--- config.mk ---
export PLATFORM = asap7
export DESIGN_NAME = commit_trace_buf
export DESIGN_NICKNAME = d
export VERILOG_FILES = /design/src/rtl/commit_trace_buf.sv
export SDC_FILE = /design/constraint.sdc
export NUM_CORES = 1
export LEC_CHECK = 0
export CORE_MARGIN = 1
export CORE_UTILIZATION = 41
export CORNER = TC
export DETAILED_ROUTE_END_ITERATION = 7
export DONT_BUFFER_PORTS = 1
export MAX_ROUTING_LAYER = M5
export PLACE_DENSITY = 0.58
export SYNTH_ARGS = -nofsm -noshare
export SYNTH_HDL_FRONTEND = slang
export SYNTH_SLANG_ARGS = --single-unit
--- constraint.sdc ---
# times in ps, capacitances in fF
create_clock -name clk -period 600 [get_ports clk]
set_clock_uncertainty 10 [all_clocks]
set_input_delay 30 -clock clk [delete_from_list [all_inputs] [get_ports clk]]
set_output_delay 30 -clock clk [all_outputs]
set_load 1 [all_outputs]
--- src/rtl/commit_trace_buf.sv ---
// Commit trace buffer: captures retiring writeback-stage instructions into a
// small FIFO of trace records and streams them out over a valid/ready port.
module commit_trace_buf #(
  parameter int unsigned XLEN     = 32,
  parameter int unsigned REG_SIZE = 5,
  parameter int unsigned DEPTH    = 8
) (
  input  logic                      clk,
  input  logic                      reset,
  input  logic                      validW,
  input  logic                      regWriteW,
  input  logic                      memWriteW,
  input  logic                      finishW,
  input  logic [REG_SIZE-1:0]       writeRegW,
  input  logic [XLEN-1:0]           resultW,
  input  logic [XLEN-1:0]           ALUResultW,
  input  logic [XLEN-1:0]           writeDataW,
  input  logic [XLEN-1:0]           pcW,
  output logic                      trc_valid,
  input  logic                      trc_ready,
  output logic [1:0]                trc_kind,
  output logic [31:0]               trc_num,
  output logic [XLEN-1:0]           trc_pc,
  output logic [XLEN-1:0]           trc_addr,
  output logic [XLEN-1:0]           trc_data,
  output logic [$clog2(DEPTH):0]    occupancy,
  output logic                      overflow,
  output logic [15:0]               dropped,
  output logic                      done
);

  localparam int unsigned AW       = $clog2(DEPTH);
  localparam logic [AW:0] FULL_CNT = (AW+1)'(DEPTH);

  typedef enum logic [1:0] {
    S_RUN,
    S_DRAIN,
    S_DONE
  } state_e;

  typedef struct packed {
    logic [1:0]      kind;
    logic [31:0]     num;
    logic [XLEN-1:0] pc;
    logic [XLEN-1:0] addr;
    logic [XLEN-1:0] data;
  } rec_t;

  rec_t            mem_q [DEPTH];
  rec_t            rec_d;
  rec_t            head;
  logic [AW-1:0]   wr_ptr_q, wr_ptr_d;
  logic [AW-1:0]   rd_ptr_q, rd_ptr_d;
  logic [AW:0]     occ_q, occ_d;
  logic [31:0]     retire_cnt_q, retire_cnt_d;
  logic            overflow_q, overflow_d;
  logic [15:0]     dropped_q, dropped_d;
  state_e          state_q, state_d;
  logic            capture, pop, push, drop, full;

  always_comb begin
    pop     = (occ_q != '0) && trc_ready;
    capture = (state_q == S_RUN) && validW;
    full    = (occ_q == FULL_CNT);
    // A full FIFO still accepts a push when the head leaves in the same cycle.
    push    = capture && (!full || pop);
    drop    = capture && full && !pop;

    rec_d      = '0;
    rec_d.num  = retire_cnt_q;
    rec_d.pc   = pcW + XLEN'(4);
    if (regWriteW && (writeRegW != '0)) begin
      rec_d.kind = 2'd1;
      rec_d.addr = XLEN'(writeRegW);
      rec_d.data = resultW;
    end else if (memWriteW) begin
      rec_d.kind = 2'd2;
      rec_d.addr = ALUResultW;
      rec_d.data = writeDataW;
    end

    wr_ptr_d = push ? wr_ptr_q + 1'b1 : wr_ptr_q;
    rd_ptr_d = pop  ? rd_ptr_q + 1'b1 : rd_ptr_q;

    case ({push, pop})
      2'b10:   occ_d = occ_q + 1'b1;
      2'b01:   occ_d = occ_q - 1'b1;
      default: occ_d = occ_q;
    endcase

    // Dropped retires still consume a sequence number.
    retire_cnt_d = capture ? retire_cnt_q + 32'd1 : retire_cnt_q;
    overflow_d   = overflow_q | drop;
    dropped_d    = (drop && (dropped_q != '1)) ? dropped_q + 16'd1 : dropped_q;

    state_d = state_q;
    case (state_q)
      S_RUN:   if (finishW) state_d = S_DRAIN;
      S_DRAIN: if (occ_q == '0) state_d = S_DONE;
      default: state_d = S_DONE;
    endcase
  end

  always_ff @(posedge clk or negedge reset) begin
    if (!reset) begin
      wr_ptr_q     <= '0;
      rd_ptr_q     <= '0;
      occ_q        <= '0;
      retire_cnt_q <= 32'd1;
      overflow_q   <= 1'b0;
      dropped_q    <= '0;
      state_q      <= S_RUN;
    end else begin
      wr_ptr_q     <= wr_ptr_d;
      rd_ptr_q     <= rd_ptr_d;
      occ_q        <= occ_d;
      retire_cnt_q <= retire_cnt_d;
      overflow_q   <= overflow_d;
      dropped_q    <= dropped_d;
      state_q      <= state_d;
    end
  end

  always_ff @(posedge clk) begin
    if (push) mem_q[wr_ptr_q] <= rec_d;
  end

  // Head fields are forced to zero whenever the FIFO is empty.
  always_comb begin
    head      = mem_q[rd_ptr_q];
    trc_valid = (occ_q != '0);
    trc_kind  = trc_valid ? head.kind : '0;
    trc_num   = trc_valid ? head.num  : '0;
    trc_pc    = trc_valid ? head.pc   : '0;
    trc_addr  = trc_valid ? head.addr : '0;
    trc_data  = trc_valid ? head.data : '0;
    occupancy = occ_q;
    overflow  = overflow_q;
    dropped   = dropped_q;
    done      = (state_q == S_DONE);
  end

endmodule

# --- After elaboration in Yosys (flattened, before gate mapping) ---
# Memory sizes are Yosys's and may differ from the RTL's.
# Cells that the tools add are included.
totals:
  reg_bits: 61
  mem_bits_rw: 1040
  input_bits: 140
  out_inout_bits: 153
  elab_cells: 55
  memories: 1
mem_list:
  columns: ["memory", "words", "word_bits", "rd", "rd_ports_with_merged_regs", "wr", "line", "rtl"]
  rows:
  - ["mem_q", 8, 130, 1, 0, 1, "49", "rec_t mem_q [DEPTH];"]
classes:
  add_sub_neg: 7
  n_eq_ne: 8
  n_mux: 15
  n_bitwise: 1
  reduce_logical: 16
op_table:
  columns: ["operator", "n"]
  rows:
  - ["$mux W32", 4]
  - ["$mux W64", 2]
  - ["$add A32 B1 Y32 const B", 1]
  - ["$add A32 B3 Y32 const B", 1]
  - ["$add A16 B1 Y16 const B", 1]
  - ["$ne A16 B16 Y1 const B", 1]
  - ["$mux W2", 5]
  - ["$pmux W4 S2", 1]
  - ["$logic_and A1 B1 Y1", 7]
  - ["$add A3 B1 Y3 const B", 2]
  - ["$reduce_bool A5 Y1", 1]
  - ["$add A4 B1 Y4 const B", 1]
  - ["$eq A2 B1 Y1 const B", 2]
  - ["$eq A2 B2 Y1 const B", 2]
  - ["$eq A4 B4 Y1 const B", 1]
  - ["$logic_not A4 Y1", 1]
  - ["$ne A2 B2 Y1 const B", 2]
  - ["$pmux W2 S2", 1]
  - ["$reduce_bool A4 Y1", 1]
  - ["$sub A4 B1 Y4 const B", 1]
  - ["$logic_not A1 Y1", 2]
  - ["$logic_not A2 Y1", 1]
  - ["$mux W1", 2]
  - ["$reduce_and A2 Y1", 1]
  - ["3 further kinds", 3]

# --- Longest topological paths before layout ---
# Gate-level depths: netlist (run 1).
logic_depth:
  word_depth: 6
  mapped_depth: 9
  ltp_nobuf: 6

# --- Worst setup path before layout (run 1) ---
# No wires, ideal clock.
synth_timing:
  path_type: "reg-to-reg"
  start: "reg state_q[0]"
  end: "mem mem_q[7][89] in the netlist's numbering"
  setup_ps: 17.8
  t_arrival_ps: 299.4
  required_time_ps: 572.2
  path_slack_ps: 272.8
  stages_incl_launch_ff: 9
  n_path_buf: 3
  period_less_slack_ps: 327.2
  cell_sequence: "DFFASRHQNx1 -> NAND3x1 -> AO21x1 -> OR4x1 -> BUFx2 -> BUFx4f -> BUFx6f -> NAND2x1 -> OA21x2"
synth_via:
  elab_chain_cells: 5
synth_rtl:
  columns: ["element", "line", "rtl"]
  rows:
  - ["from (decl)", "58", "state_e state_q, state_d;"]
  - ["from (signal assigned)", "120", "state_q <= state_d;"]
  - ["$logic_not A2 Y1", "63", "capture = (state_q == S_RUN) && validW;"]
  - ["$logic_and A1 B1 Y1", "63", null]
  - ["$logic_and A1 B1 Y1", "66", "push = capture && (!full || pop);"]
  - ["$mux W1", "125", "if (push) mem_q[wr_ptr_q] <= rec_d;"]
  - ["$mux W1 (implied by the code)", "125", null]
  - ["to (decl)", "49", null]
# No other way between the ends.

# --- Worst setup path after layout (run 1) ---
layout_timing:
  start: "reg rd_ptr_q[1]"
  end: "out trc_data[12]"
layout_via:
  elab_chain_cells: 2
layout_rtl:
  columns: ["element", "line", "rtl"]
  rows:
  - ["from (decl)", "53", "logic [AW-1:0] rd_ptr_q, rd_ptr_d;"]
  - ["from (signal assigned)", "115", "rd_ptr_q <= rd_ptr_d;"]
  - ["$mem_v2 Z8 W130", null, null]
  - ["$mux W32", "136", "trc_data = trc_valid ? head.data : '0;"]
  - ["to (decl)", "25", "output logic [XLEN-1:0] trc_data,"]
# No other way between the ends.

==> results of run 1 <==
cell usage in the layout, fill, tap and decap left out, types with 6 or more instances in the layout:
cell,count
NAND2x1_ASAP7_75t_R,1145
DFFHQNx1_ASAP7_75t_R,1040
OA21x2_ASAP7_75t_R,692
BUFx2_ASAP7_75t_R,553
INVx1_ASAP7_75t_R,548
OA211x2_ASAP7_75t_R,522
AO21x1_ASAP7_75t_R,324
OR3x1_ASAP7_75t_R,254
AND2x2_ASAP7_75t_R,238
AND3x1_ASAP7_75t_R,214
NOR2x1_ASAP7_75t_R,135
AOI21x1_ASAP7_75t_R,135
BUFx24_ASAP7_75t_R,62
DFFASRHQNx1_ASAP7_75t_R,61
TIEHIx1_ASAP7_75t_R,61
OR2x2_ASAP7_75t_R,57
BUFx3_ASAP7_75t_R,45
XOR2x2_ASAP7_75t_R,40
BUFx6f_ASAP7_75t_R,40
XNOR2x2_ASAP7_75t_R,30
OR4x1_ASAP7_75t_R,26
AND4x1_ASAP7_75t_R,14
BUFx10_ASAP7_75t_R,14
BUFx4f_ASAP7_75t_R,12
OR5x1_ASAP7_75t_R,10
OAI21x1_ASAP7_75t_R,10
BUFx16f_ASAP7_75t_R,9
BUFx8_ASAP7_75t_R,7
AND5x1_ASAP7_75t_R,6
INVx3_ASAP7_75t_R,6
cell families (layout without fill, tap and decap cells):
logic type	after synthesis	in the layout
and+or+nand+nor	2104	2104
AOI/OAI and AO/OA	1685	1685
DFF	1101	1101
buffers and inverters	1060	1305
xor gates and xnor gates	73	73
adders and majority gates	1	1
other	1	61
state kept, by name (all words and copies together) (netlist names):
name,cells
occupancy,4
state_q,2
mem_q,1040
overflow,1
retire_cnt_q,32
wr_ptr_q,3
rd_ptr_q,3
dropped,16
repair_timing:
item,CTS,global route
hold buffers,545,0
hold endpoints to repair,862,0
setup buffers,0,0
power by group:
| group | switching (mW) | internal (mW) |
|---|---|---|
| registers | 0.749 | 4.03 |
| clock network | 0.807 | 1.25 |
| logic | 2.22 | 2.69 |
| total | 3.77 | 7.97 |
Yosys cell counts, types with 2 or more instances:
cell type                count
AND2x2_ASAP7_75t_R         238
AND3x1_ASAP7_75t_R         214
AND4x1_ASAP7_75t_R          14
AND5x1_ASAP7_75t_R           6
AO21x1_ASAP7_75t_R         324
AO32x1_ASAP7_75t_R           2
AOI21x1_ASAP7_75t_R        135
BUFx2_ASAP7_75t_R          424
BUFx3_ASAP7_75t_R           64
BUFx4f_ASAP7_75t_R           3
BUFx6f_ASAP7_75t_R          19
DFFASRHQNx1_ASAP7_75t_R     61
DFFHQNx1_ASAP7_75t_R      1040
INVx1_ASAP7_75t_R          550
NAND2x1_ASAP7_75t_R       1145
NAND3x1_ASAP7_75t_R          2
NOR2x1_ASAP7_75t_R         135
OA211x2_ASAP7_75t_R        522
OA21x2_ASAP7_75t_R         692
OAI21x1_ASAP7_75t_R         10
OR2x2_ASAP7_75t_R           57
OR3x1_ASAP7_75t_R          254
OR4x1_ASAP7_75t_R           26
OR5x1_ASAP7_75t_R           10
XNOR2x1_ASAP7_75t_R          3
XNOR2x2_ASAP7_75t_R         30
XOR2x2_ASAP7_75t_R          40
worst paths after layout:
check | from | endpoint | cells past startpoint
max in group asynchronous | reset | retire_cnt_q[0]$_DFFE_PN1P_ | 6
setup / recovery | rd_ptr_q[1]$_DFFE_PN0P_ | trc_data[12] | 5
setup reg to reg | state_q[0]$_DFFE_PN0P_ | mem_q[5][8]$_DFFE_PP_ | 7
hold / removal | pcW[1] | mem_q[0][65]$_DFFE_PP_ | 5
hold reg to reg | mem_q[4][109]$_DFFE_PP_ | mem_q[4][109]$_DFFE_PP_ | 1
min in group asynchronous | reset | retire_cnt_q[16]$_DFFE_PN0P_ | 6
critical path, delay by kind of cell, from the launching register on:
kind / cells / cell delay, ps
DFF: 1 / 71
and+or+nand+nor: 2 / 57
buffers and inverters: 2 / 85
AOI/OAI and AO/OA: 1 / 101
layer usage:
metal | routed length, um | share of wire
M7 | 0 | 0
M6 | 0 | 0
M5 | 396 | 0.022
M2 | 7690 | 0.43
M3 | 8670 | 0.48
M4 | 1230 | 0.068
area by class of cell:
cell class	instances	area, um^2
flip-flops and latches	1101	326
inverters	550	24.1
clock inverters	13	1.94
repair buffers	639	51.9
clock buffers	103	33.7
tie cells	61	2.67
fillers	9195	1030
multi-input cells	3863	374
well taps	398	11.6
metrics by stage:
stage | instance area [um^2] | setup slack, ps
2_1_floorplan | 767 | 273
3_3_place_gp | 750 | 172
3_5_place_dp | 750 | 164
4_1_cts | 826 | 88.7
5_1_grt | 827 | 53.5
6_report | 827 | 70.5
==> metrics.txt, run 1 <==
# TYPE chip_impl_metric gauge
chip_impl_metric{name="synth.avg_cell_area",unit="um^2"} 0.127
chip_impl_metric{name="worst-slew-pin-transition",unit="ps"} 300
chip_impl_metric{name="synth-seq-cells",unit=""} 1101
chip_impl_info{name="grt-busiest-layer",value="M2"} 1
chip_impl_metric{name="global_route.overflow_total",unit=""} 0
chip_impl_info{name="synth_top_area_cell",value="DFFHQNx1_ASAP7_75t_R"} 1
chip_impl_metric{name="design_power_total",unit="mW"} 11.7
chip_impl_info{name="cp_cell_sequence",value="BUFx3 > BUFx6f > OA211x2 > OR3x1 > AND3x1"} 1
chip_impl_metric{name="postSynth.asyncResetShare",unit=""} 0.0554
chip_impl_metric{name="net_count_final",unit=""} 6423
chip_impl_metric{name="grt_use_total",unit=""} 0.134
chip_impl_metric{name="die_y",unit="um"} 45.2
chip_impl_metric{name="detail_route.iter0.violations",unit=""} 963
chip_impl_info{name="clock_tree.root_cell",value="BUFx16f_ASAP7_75t_R"} 1
chip_impl_info{name="synthFlopType",value="DFFHQNx1_ASAP7_75t_R"} 1
chip_impl_metric{name="critical_path.max_stage_delay",unit="ps"} 101
chip_impl_metric{name="synth_adder_area_share",unit=""} 0.000267
chip_impl_metric{name="placement_rows",unit=""} 159
chip_impl_metric{name="final.setup.tns",unit="ps"} 0
chip_impl_metric{name="post_synth_and_or_nand_nor_area_fraction",unit=""} 0.242
chip_impl_metric{name="setup_viol",unit=""} 0
chip_impl_metric{name="io_buffer_count",unit=""} 0
chip_impl_info{name="setup.worst_path.end_class",value="output port"} 1
chip_impl_metric{name="pwr_density_cell",unit="nW/um^2"} 14200
chip_impl_metric{name="finalCritPeriodShare",unit=""} 0.882
chip_impl_metric{name="groute.layer.m3.usage",unit=""} 0.210
chip_impl_info{name="worst_setup_path_start_kind",value="flip-flop"} 1
chip_impl_info{name="netlist_top_cells_area",value="DFFHQNx1_ASAP7_75t_R (40%), NAND2x1_ASAP7_75t_R (13%), OA21x2_ASAP7_75t_R (9.2%), OA211x2_ASAP7_75t_R (8.0%), BUFx2_ASAP7_75t_R (4.0%)"} 1
chip_impl_metric{name="global_route.usage.m2",unit=""} 0.252
chip_impl_metric{name="design.portCount",unit=""} 293
chip_impl_metric{name="count_of_h_tree_levels_built_during_cts",unit=""} 3
chip_impl_metric{name="syn_area",unit="um^2"} 764
chip_impl_metric{name="worst_setup_hold_path_clk_slew",unit="ps"} 20
chip_impl_metric{name="post_synth_num_cell_types",unit=""} 32
chip_impl_metric{name="layoutNonFillerInstCount",unit=""} 6728
chip_impl_metric{name="grt_first_pass_wirelength",unit="um"} 26800
chip_impl_metric{name="globalplace.congestion",unit=""} 0.576
chip_impl_info{name="combinational_family_with_the_most_area_after_synthesis",value="simple AND/OR/NAND/NOR gates"} 1
chip_impl_info{name="result_of_the_run",value="completed"} 1
chip_impl_metric{name="worst_path_arrival",unit="ps"} 489
chip_impl_info{name="grt_setup_unrepaired",value="false"} 1
chip_impl_metric{name="layout-drive-gt1-share",unit=""} 0.370
chip_impl_metric{name="via_count",unit=""} 52600
chip_impl_info{name="tritoncts",value="built"} 1
chip_impl_metric{name="drcViolationCount",unit=""} 0
chip_impl_info{name="path_class",value="flip-flop to output port"} 1
chip_impl_metric{name="p_leak",unit="nW"} 732
chip_impl_metric{name="via_count_of_the_first_global_routing_pass",unit=""} 46400
chip_impl_metric{name="final.min_clock_period",unit="ps"} 529
chip_impl_metric{name="synth_compound_gate_area_share",unit=""} 0.232
chip_impl_metric{name="required_arrival_time_at_the_worst_endpoint",unit="ps"} 560
chip_impl_metric{name="diodes",unit=""} 0
chip_impl_metric{name="yosys_warnings",unit=""} 1
chip_impl_metric{name="finalHoldWorstSlack",unit="ps"} 12.2
chip_impl_metric{name="post_synthesis_xor_xnor_area_fraction",unit=""} 0.0154
chip_impl_metric{name="worstSkewPairLatency",unit="ps"} 96
chip_impl_metric{name="cts-buffers-inserted",unit=""} 66
chip_impl_metric{name="post-place-cells",unit=""} 6066
chip_impl_metric{name="clk_path_buf_depth",unit=""} 3
chip_impl_metric{name="synthCells",unit=""} 6025
chip_impl_metric{name="vdd.ir_drop.worst",unit="mV"} 6.72
chip_impl_metric{name="report.final.hold_viol_count",unit=""} 0
chip_impl_metric{name="max_cap_violations",unit=""} 0
chip_impl_metric{name="maxSlewViolCount",unit=""} 0
chip_impl_metric{name="core_area",unit="um^2"} 1850
chip_impl_info{name="hold_class",value="input port to flip-flop"} 1
chip_impl_metric{name="initial_core_utilization",unit=""} 0.413
chip_impl_metric{name="route.detailed.vias_per_inst",unit=""} 7.82
chip_impl_metric{name="yosysSeqAreaShare",unit=""} 0.427
chip_impl_metric{name="fmax",unit="GHz"} 1.89
chip_impl_metric{name="final_util",unit=""} 0.446
chip_impl_metric{name="max-slew-margin-rel",unit=""} 0.0613
chip_impl_metric{name="crit_path_max_fanout",unit=""} 99
chip_impl_metric{name="floorplan.die_area",unit="um^2"} 2040
chip_impl_metric{name="die_w",unit="um"} 45.2
chip_impl_metric{name="flow.area_growth_from_synthesis",unit="%"} 8.14
chip_impl_metric{name="global_route.usage.m4",unit=""} 0.0218
chip_impl_metric{name="maximum_number_of_pins_on_one_net_before_global_route_repair",unit=""} 144
chip_impl_metric{name="drtAntennaViolNets",unit=""} 0
chip_impl_metric{name="wire_per_inst",unit="um"} 2.67
chip_impl_info{name="critical-path-slowest-cell",value="OA211x2_ASAP7_75t_R"} 1
chip_impl_metric{name="drt_pre_antenna_iters",unit=""} 4
chip_impl_metric{name="wirelength",unit="um"} 18000
chip_impl_metric{name="dpl.hpwl",unit="um"} 9930
chip_impl_metric{name="synth_largest_type_area_fraction",unit=""} 0.397
chip_impl_metric{name="worst-r2r-setup-slack",unit="ps"} 145
chip_impl_metric{name="clock_sinks",unit=""} 1101
Power figures use the tool's default switching activity.
==> run 2: changes to the inputs <==
--- a/config.mk
+++ b/config.mk
@@ -6,12 +6,12 @@
 export NUM_CORES = 1
 export LEC_CHECK = 0
 export CORE_MARGIN = 1
-export CORE_UTILIZATION = 41
+export CORE_UTILIZATION = 39
 export CORNER = TC
 export DETAILED_ROUTE_END_ITERATION = 7
 export DONT_BUFFER_PORTS = 1
 export MAX_ROUTING_LAYER = M5
-export PLACE_DENSITY = 0.58
+export PLACE_DENSITY = 0.56
 export SYNTH_ARGS = -nofsm -noshare
 export SYNTH_HDL_FRONTEND = slang
 export SYNTH_SLANG_ARGS = --single-unit
==> metrics.txt, run 2 (same netlist as run 1, synthesis figures left out) <==
# TYPE chip_impl_metric gauge
chip_impl_metric{name="floorplan.die_area",unit="um^2"} 2140
chip_impl_metric{name="vdd.ir_drop.worst",unit="mV"} 6.08
chip_impl_metric{name="crit_path_max_fanout",unit=""} 215
chip_impl_metric{name="maximum_number_of_pins_on_one_net_before_global_route_repair",unit=""} 216
chip_impl_metric{name="clk_path_buf_depth",unit=""} 3
chip_impl_metric{name="grt_first_pass_wirelength",unit="um"} 27100
chip_impl_info{name="clock_tree.root_cell",value="BUFx16f_ASAP7_75t_R"} 1
chip_impl_metric{name="worst_path_arrival",unit="ps"} 504
chip_impl_metric{name="design.portCount",unit=""} 293
chip_impl_metric{name="grt_use_total",unit=""} 0.130
chip_impl_metric{name="diodes",unit=""} 0
chip_impl_info{name="mostFrequentLayoutCells",value="NAND2x1_ASAP7_75t_R (1,145), DFFHQNx1_ASAP7_75t_R (1,040), OA21x2_ASAP7_75t_R (692)"} 1
chip_impl_metric{name="via_count_of_the_first_global_routing_pass",unit=""} 46600
chip_impl_info{name="hold_class",value="input port to flip-flop"} 1
chip_impl_metric{name="dpl.hpwl",unit="um"} 9960
chip_impl_metric{name="layout-drive-gt1-share",unit=""} 0.369
chip_impl_metric{name="count_of_h_tree_levels_built_during_cts",unit=""} 3
chip_impl_metric{name="cts-buffers-inserted",unit=""} 66
chip_impl_metric{name="finalCritPeriodShare",unit=""} 0.907
chip_impl_metric{name="placement_rows",unit=""} 163
chip_impl_metric{name="drcViolationCount",unit=""} 0
chip_impl_metric{name="net_count_final",unit=""} 6412
chip_impl_info{name="top_register",value="mem_q"} 1
chip_impl_info{name="setup.worst_path.end_class",value="output port"} 1
chip_impl_metric{name="final.min_clock_period",unit="ps"} 544
chip_impl_metric{name="worstSkewPairLatency",unit="ps"} 95
chip_impl_metric{name="route.detailed.vias_per_inst",unit=""} 7.84
chip_impl_metric{name="setup_viol",unit=""} 0
chip_impl_metric{name="wirelength",unit="um"} 18300
chip_impl_metric{name="wire_per_inst",unit="um"} 2.71
chip_impl_metric{name="die_w",unit="um"} 46.3
chip_impl_metric{name="global_route.overflow_total",unit=""} 0
chip_impl_metric{name="layoutNonFillerInstCount",unit=""} 6731
chip_impl_metric{name="required_arrival_time_at_the_worst_endpoint",unit="ps"} 560
chip_impl_info{name="grt_setup_unrepaired",value="false"} 1
chip_impl_info{name="tritoncts",value="built"} 1
chip_impl_metric{name="core_area",unit="um^2"} 1950
chip_impl_metric{name="p_leak",unit="nW"} 732
chip_impl_metric{name="fmax",unit="GHz"} 1.84
chip_impl_metric{name="final.setup.tns",unit="ps"} 0
chip_impl_metric{name="worst_setup_hold_path_clk_slew",unit="ps"} 29
chip_impl_metric{name="io_buffer_count",unit=""} 0
chip_impl_info{name="worst_setup_path_start_kind",value="flip-flop"} 1
chip_impl_info{name="result_of_the_run",value="completed"} 1
chip_impl_metric{name="report.final.hold_viol_count",unit=""} 0
chip_impl_metric{name="via_count",unit=""} 52800
chip_impl_metric{name="detail_route.iter0.violations",unit=""} 893
chip_impl_metric{name="number_of_flip_flops_under_the_largest_register_name",unit=""} 1040
chip_impl_metric{name="post-place-cells",unit=""} 6059
chip_impl_metric{name="flow.area_growth_from_synthesis",unit="%"} 8.20
chip_impl_metric{name="pwr_density_cell",unit="nW/um^2"} 14200
chip_impl_metric{name="maxSlewViolCount",unit=""} 0
chip_impl_metric{name="worst-slew-pin-transition",unit="ps"} 318
chip_impl_metric{name="globalplace.congestion",unit=""} 0.591
chip_impl_metric{name="clock_sinks",unit=""} 1101
chip_impl_metric{name="initial_core_utilization",unit=""} 0.393
chip_impl_metric{name="die_y",unit="um"} 46.3
chip_impl_info{name="final_common_cell",value="NAND2x1_ASAP7_75t_R"} 1
chip_impl_metric{name="drtAntennaViolNets",unit=""} 0
chip_impl_metric{name="max_cap_violations",unit=""} 0
chip_impl_info{name="path_class",value="flip-flop to output port"} 1
chip_impl_metric{name="max-slew-margin-rel",unit=""} 0.00615
chip_impl_metric{name="drt_pre_antenna_iters",unit=""} 6
## run 2: changes by cell type in the layout (fill, tap and decap cells not counted), sizes merged
cell,before,now
INV,560,566
BUF,742,730
CKINVDC,3,2
## run 2: final cells by class
class,instances,area (um^2)
Timing Repair Buffer,628,51.2
Multi-Input combinational cell,3863,374
Clock inverter,18,2.23
Tie cell,61,2.67
Clock buffer,102,34.2
Sequential cell,1101,326
Inverter,550,24.1
Tap cell,408,11.9
Fill cell,9517,1120
## run 2: worst max-delay path: stages (launching register included)
cell                     delay [ps]
DFFASRHQNx1_ASAP7_75t_R          65
BUFx10_ASAP7_75t_R               39
BUFx24_ASAP7_75t_R               54
NAND2x1_ASAP7_75t_R              53
OA211x2_ASAP7_75t_R              35
OR3x1_ASAP7_75t_R                18
AND3x1_ASAP7_75t_R               33
## run 2: per-layer routing
layer  wire (um)  share of wire  vias to the layer above  global-route usage
M7             0              0                        -                   -
M6             0              0                        0                   -
M5           452          0.025                        0              0.0168
M4          1240          0.068                      348              0.0222
M3          8790           0.48                     2185               0.203
M2          7780           0.43                    30000               0.243
M1             -              -                    20300                   -
## run 2: worst paths after layout
kind                                         start                      endpoint  slack [ps]  depth (start not counted)
setup reg to reg            state_q[0]$_DFFE_PN0P_        mem_q[7][12]$_DFFE_PP_         135                          7
hold reg to reg            mem_q[6][113]$_DFFE_PP_       mem_q[6][113]$_DFFE_PP_          43                          1
min in group asynchronous                    reset  retire_cnt_q[11]$_DFFE_PN0P_          16                          6
hold / removal                       writeDataW[3]         mem_q[1][3]$_DFFE_PP_          13                          5
max in group asynchronous                    reset   retire_cnt_q[0]$_DFFE_PN1P_         476                          6
setup / recovery           rd_ptr_q[0]$_DFFE_PN0P_                   trc_num[10]          56                          6
## run 2: per-stage QoR
step	area, um^2	total power, mW	setup WS, ps	utilization	hold slack [ps]
final	827	11.8	56.1	0.425	13.1
after global routing	827	12.2	34.2	0.425	7.79
after CTS	826	11.8	55.3	0.424	0.00795
after detailed placement	749	9.62	154	0.385	7.54
after global placement	749	9.60	161	0.385	7.71
after floorplan	767	9.09	273	-	-6.67
## run 2: what timing repair did
item | CTS | global route
endpoints found under the setup margin | 0 | 0
hold buffers | 550 | 0
hold endpoints to repair | 864 | 0
setup buffers | 0 | 0
## run 2: where the power goes
part | switching [mW] | internal (mW) | total (mW)
clock | 0.821 | 1.28 | 2.10
sequential | 0.747 | 4.02 | 4.77
combinational | 2.22 | 2.69 | 4.91
total | 3.79 | 7.99 | 11.8
==> run 3: changes to the inputs <==
--- a/config.mk
+++ b/config.mk
@@ -6,12 +6,13 @@
 export NUM_CORES = 1
 export LEC_CHECK = 0
 export CORE_MARGIN = 1
-export CORE_UTILIZATION = 39
+export CORE_UTILIZATION = 35
 export CORNER = TC
 export DETAILED_ROUTE_END_ITERATION = 7
 export DONT_BUFFER_PORTS = 1
+export GPL_ROUTABILITY_DRIVEN = 0
 export MAX_ROUTING_LAYER = M5
-export PLACE_DENSITY = 0.56
+export PLACE_DENSITY = 0.51
 export SYNTH_ARGS = -nofsm -noshare
 export SYNTH_HDL_FRONTEND = slang
 export SYNTH_SLANG_ARGS = --single-unit
==> metrics.txt, run 3 (same netlist as run 1, synthesis figures left out) <==
# TYPE chip_impl_metric gauge
chip_impl_info{name="result_of_the_run",value="complete, but fails checks"} 1
chip_impl_info{name="failed_checks",value="slew limit"} 1
chip_impl_metric{name="critical_path.max_stage_delay",unit="ps"} 88
chip_impl_metric{name="setup_viol",unit=""} 0
chip_impl_metric{name="max-slew-margin-rel",unit=""} -0.374
chip_impl_metric{name="drtAntennaViolNets",unit=""} 0
chip_impl_metric{name="report.final.hold_viol_count",unit=""} 0
chip_impl_metric{name="wirelength",unit="um"} 19000
chip_impl_metric{name="final.min_clock_period",unit="ps"} 594
chip_impl_metric{name="via_count",unit=""} 52800
chip_impl_metric{name="core_area",unit="um^2"} 2170
chip_impl_metric{name="dpl.hpwl",unit="um"} 10300
chip_impl_info{name="critical-path-slowest-cell",value="OA211x2_ASAP7_75t_R"} 1
chip_impl_metric{name="maximum_number_of_pins_on_one_net_before_global_route_repair",unit=""} 153
chip_impl_metric{name="diodes",unit=""} 0
chip_impl_metric{name="grt_first_pass_wirelength",unit="um"} 27900
chip_impl_info{name="crit_start",value="rd_ptr_q[0]$_DFFE_PN0P_"} 1
chip_impl_metric{name="pwr_density_cell",unit="nW/um^2"} 14300
chip_impl_metric{name="worst-r2r-cell-count",unit=""} 7
chip_impl_metric{name="die_w",unit="um"} 48.7
chip_impl_metric{name="final_util",unit=""} 0.384
chip_impl_metric{name="maxSlewViolCount",unit=""} 93
chip_impl_metric{name="initial_core_utilization",unit=""} 0.353
chip_impl_metric{name="count_of_h_tree_levels_built_during_cts",unit=""} 3
chip_impl_metric{name="worst_path_arrival",unit="ps"} 554
chip_impl_metric{name="clk_path_buf_depth",unit=""} 3
chip_impl_metric{name="die_y",unit="um"} 48.7
chip_impl_info{name="clock_tree.root_cell",value="BUFx16f_ASAP7_75t_R"} 1
chip_impl_metric{name="critical_path.n_buffers_inverters",unit=""} 2
chip_impl_metric{name="post-place-cells",unit=""} 6093
chip_impl_metric{name="drcViolationCount",unit=""} 0
chip_impl_metric{name="cts-buffers-inserted",unit=""} 67
chip_impl_metric{name="required_arrival_time_at_the_worst_endpoint",unit="ps"} 560
chip_impl_info{name="startpoint_of_the_most_critical_hold_path",value="pcW[9]"} 1
chip_impl_metric{name="crit_path_max_fanout",unit=""} 152
chip_impl_metric{name="finalCritPeriodShare",unit=""} 0.989
chip_impl_info{name="mostFrequentLayoutCells",value="NAND2x1_ASAP7_75t_R (1,145), DFFHQNx1_ASAP7_75t_R (1,040), OA21x2_ASAP7_75t_R (692)"} 1
chip_impl_metric{name="grt_use_total",unit=""} 0.122
chip_impl_metric{name="wire_per_inst",unit="um"} 2.80
chip_impl_metric{name="fillCellCount",unit=""} 10300
chip_impl_metric{name="design.portCount",unit=""} 293
chip_impl_metric{name="detail_route.iter0.violations",unit=""} 1080
chip_impl_metric{name="number_of_flip_flops_under_the_largest_register_name",unit=""} 1040
chip_impl_metric{name="clock_sinks",unit=""} 1101
chip_impl_metric{name="layoutNonFillerInstCount",unit=""} 6795
chip_impl_info{name="cp_cell_sequence",value="BUFx6f > BUFx10 > OA211x2 > OR3x1 > OA211x2"} 1
chip_impl_info{name="cpMostUsedCell",value="OA211x2_ASAP7_75t_R"} 1
chip_impl_metric{name="io_buffer_count",unit=""} 0
chip_impl_metric{name="route.detailed.vias_per_inst",unit=""} 7.77
chip_impl_info{name="setup.worst_path.end_class",value="output port"} 1
chip_impl_metric{name="flow.area_growth_from_synthesis",unit="%"} 8.76
chip_impl_metric{name="min_delay_path_depth",unit=""} 4
chip_impl_info{name="grt_setup_unrepaired",value="false"} 1
chip_impl_metric{name="via_count_of_the_first_global_routing_pass",unit=""} 46600
chip_impl_metric{name="worstSkewPairLatency",unit="ps"} 97
chip_impl_metric{name="final.setup.tns",unit="ps"} 0
chip_impl_metric{name="layout-drive-gt1-share",unit=""} 0.373
chip_impl_info{name="path_class",value="flip-flop to output port"} 1
chip_impl_info{name="hold_class",value="input port to flip-flop"} 1
chip_impl_metric{name="vdd.ir_drop.worst",unit="mV"} 5.78
chip_impl_info{name="tritoncts",value="built"} 1
chip_impl_info{name="critical_path.top_delay_family",value="compound AO/OA/AOI/OAI gates"} 1
chip_impl_metric{name="worst-slew-pin-transition",unit="ps"} 440
chip_impl_info{name="worst_setup_path_start_kind",value="flip-flop"} 1
chip_impl_info{name="final_common_cell",value="NAND2x1_ASAP7_75t_R"} 1
chip_impl_metric{name="timing.critical_path.depth",unit=""} 5
chip_impl_metric{name="placement_rows",unit=""} 172
chip_impl_metric{name="net_count_final",unit=""} 6454
chip_impl_metric{name="p_leak",unit="nW"} 738
chip_impl_metric{name="worst_setup_hold_path_clk_slew",unit="ps"} 16
chip_impl_info{name="top_register",value="mem_q"} 1
chip_impl_metric{name="drt_pre_antenna_iters",unit=""} 4
chip_impl_info{name="timing.rr.start",value="state_q[0]$_DFFE_PN0P_"} 1
chip_impl_metric{name="fmax",unit="GHz"} 1.68
chip_impl_metric{name="global_route.overflow_total",unit=""} 0
chip_impl_metric{name="finalHoldWorstSlack",unit="ps"} 19.7
chip_impl_metric{name="floorplan.die_area",unit="um^2"} 2370
chip_impl_metric{name="max_cap_violations",unit=""} 0
[run 3: through the flow]
step | cell area [um^2] | setup WS, ps | power [mW]
2_1_floorplan | 767 | 273 | 9.09
3_3_place_gp | 751 | 179 | 9.63
3_5_place_dp | 751 | 169 | 9.64
4_1_cts | 831 | 65.1 | 11.9
5_1_grt | 831 | 26.0 | 12.3
6_report | 831 | 6.48 | 11.9
[run 3: worst paths after layout]
path | end | slack (ps)
max in group asynchronous | dropped[11]$_DFFE_PN0P_ | 474
min in group asynchronous | dropped[9]$_DFFE_PN0P_ | 27
worst min register to register | mem_q[6][113]$_DFFE_PP_ | 43
worst max register to register | mem_q[3][4]$_DFFE_PP_ | 162
worst max-delay path | trc_addr[25] | 6
worst min-delay path | mem_q[6][74]$_DFFE_PP_ | 20
[run 3: where the power goes]
group	internal (mW)	switching (mW)	leakage, nW
Sequential	4.03	0.747	245
Combinational	2.69	2.24	434
Clock	1.32	0.832	58.6
[run 3: tightest hold or removal path, cell delays in order]
cell and delay, ps:
AND3x1_ASAP7_75t_R 29, NAND2x1_ASAP7_75t_R 12, XNOR2x2_ASAP7_75t_R 38, OA21x2_ASAP7_75t_R 28
[run 3: timing repair]
action,4_1_cts,5_1_grt
hold buffers,580,0
hold endpoints to repair,868,0
setup buffers,0,0
[run 3: area by class of cell]
| class | count | area, um^2 | share of cell area |
|---|---|---|---|
| clock buffer | 101 | 35.2 | 0.0423 |
| clock inverter | 19 | 2.04 | 0.00246 |
| inverter | 550 | 24.1 | 0.0290 |
| multi-input combinational | 3863 | 374 | 0.450 |
| sequential | 1101 | 326 | 0.393 |
| tap | 431 | 12.6 | 0.0151 |
| tie | 61 | 2.67 | 0.00321 |
| timing repair buffer | 669 | 54.1 | 0.0651 |
[run 3: routing by layer]
metal	wire length, um	vias to the layer above	GRT usage
M4	1180	313	0.0211
M3	9150	2038	0.191
M6	0	0	-
M2	8250	30100	0.227
M1	-	20400	-
M7	0	-	-
M5	454	0	0.0153
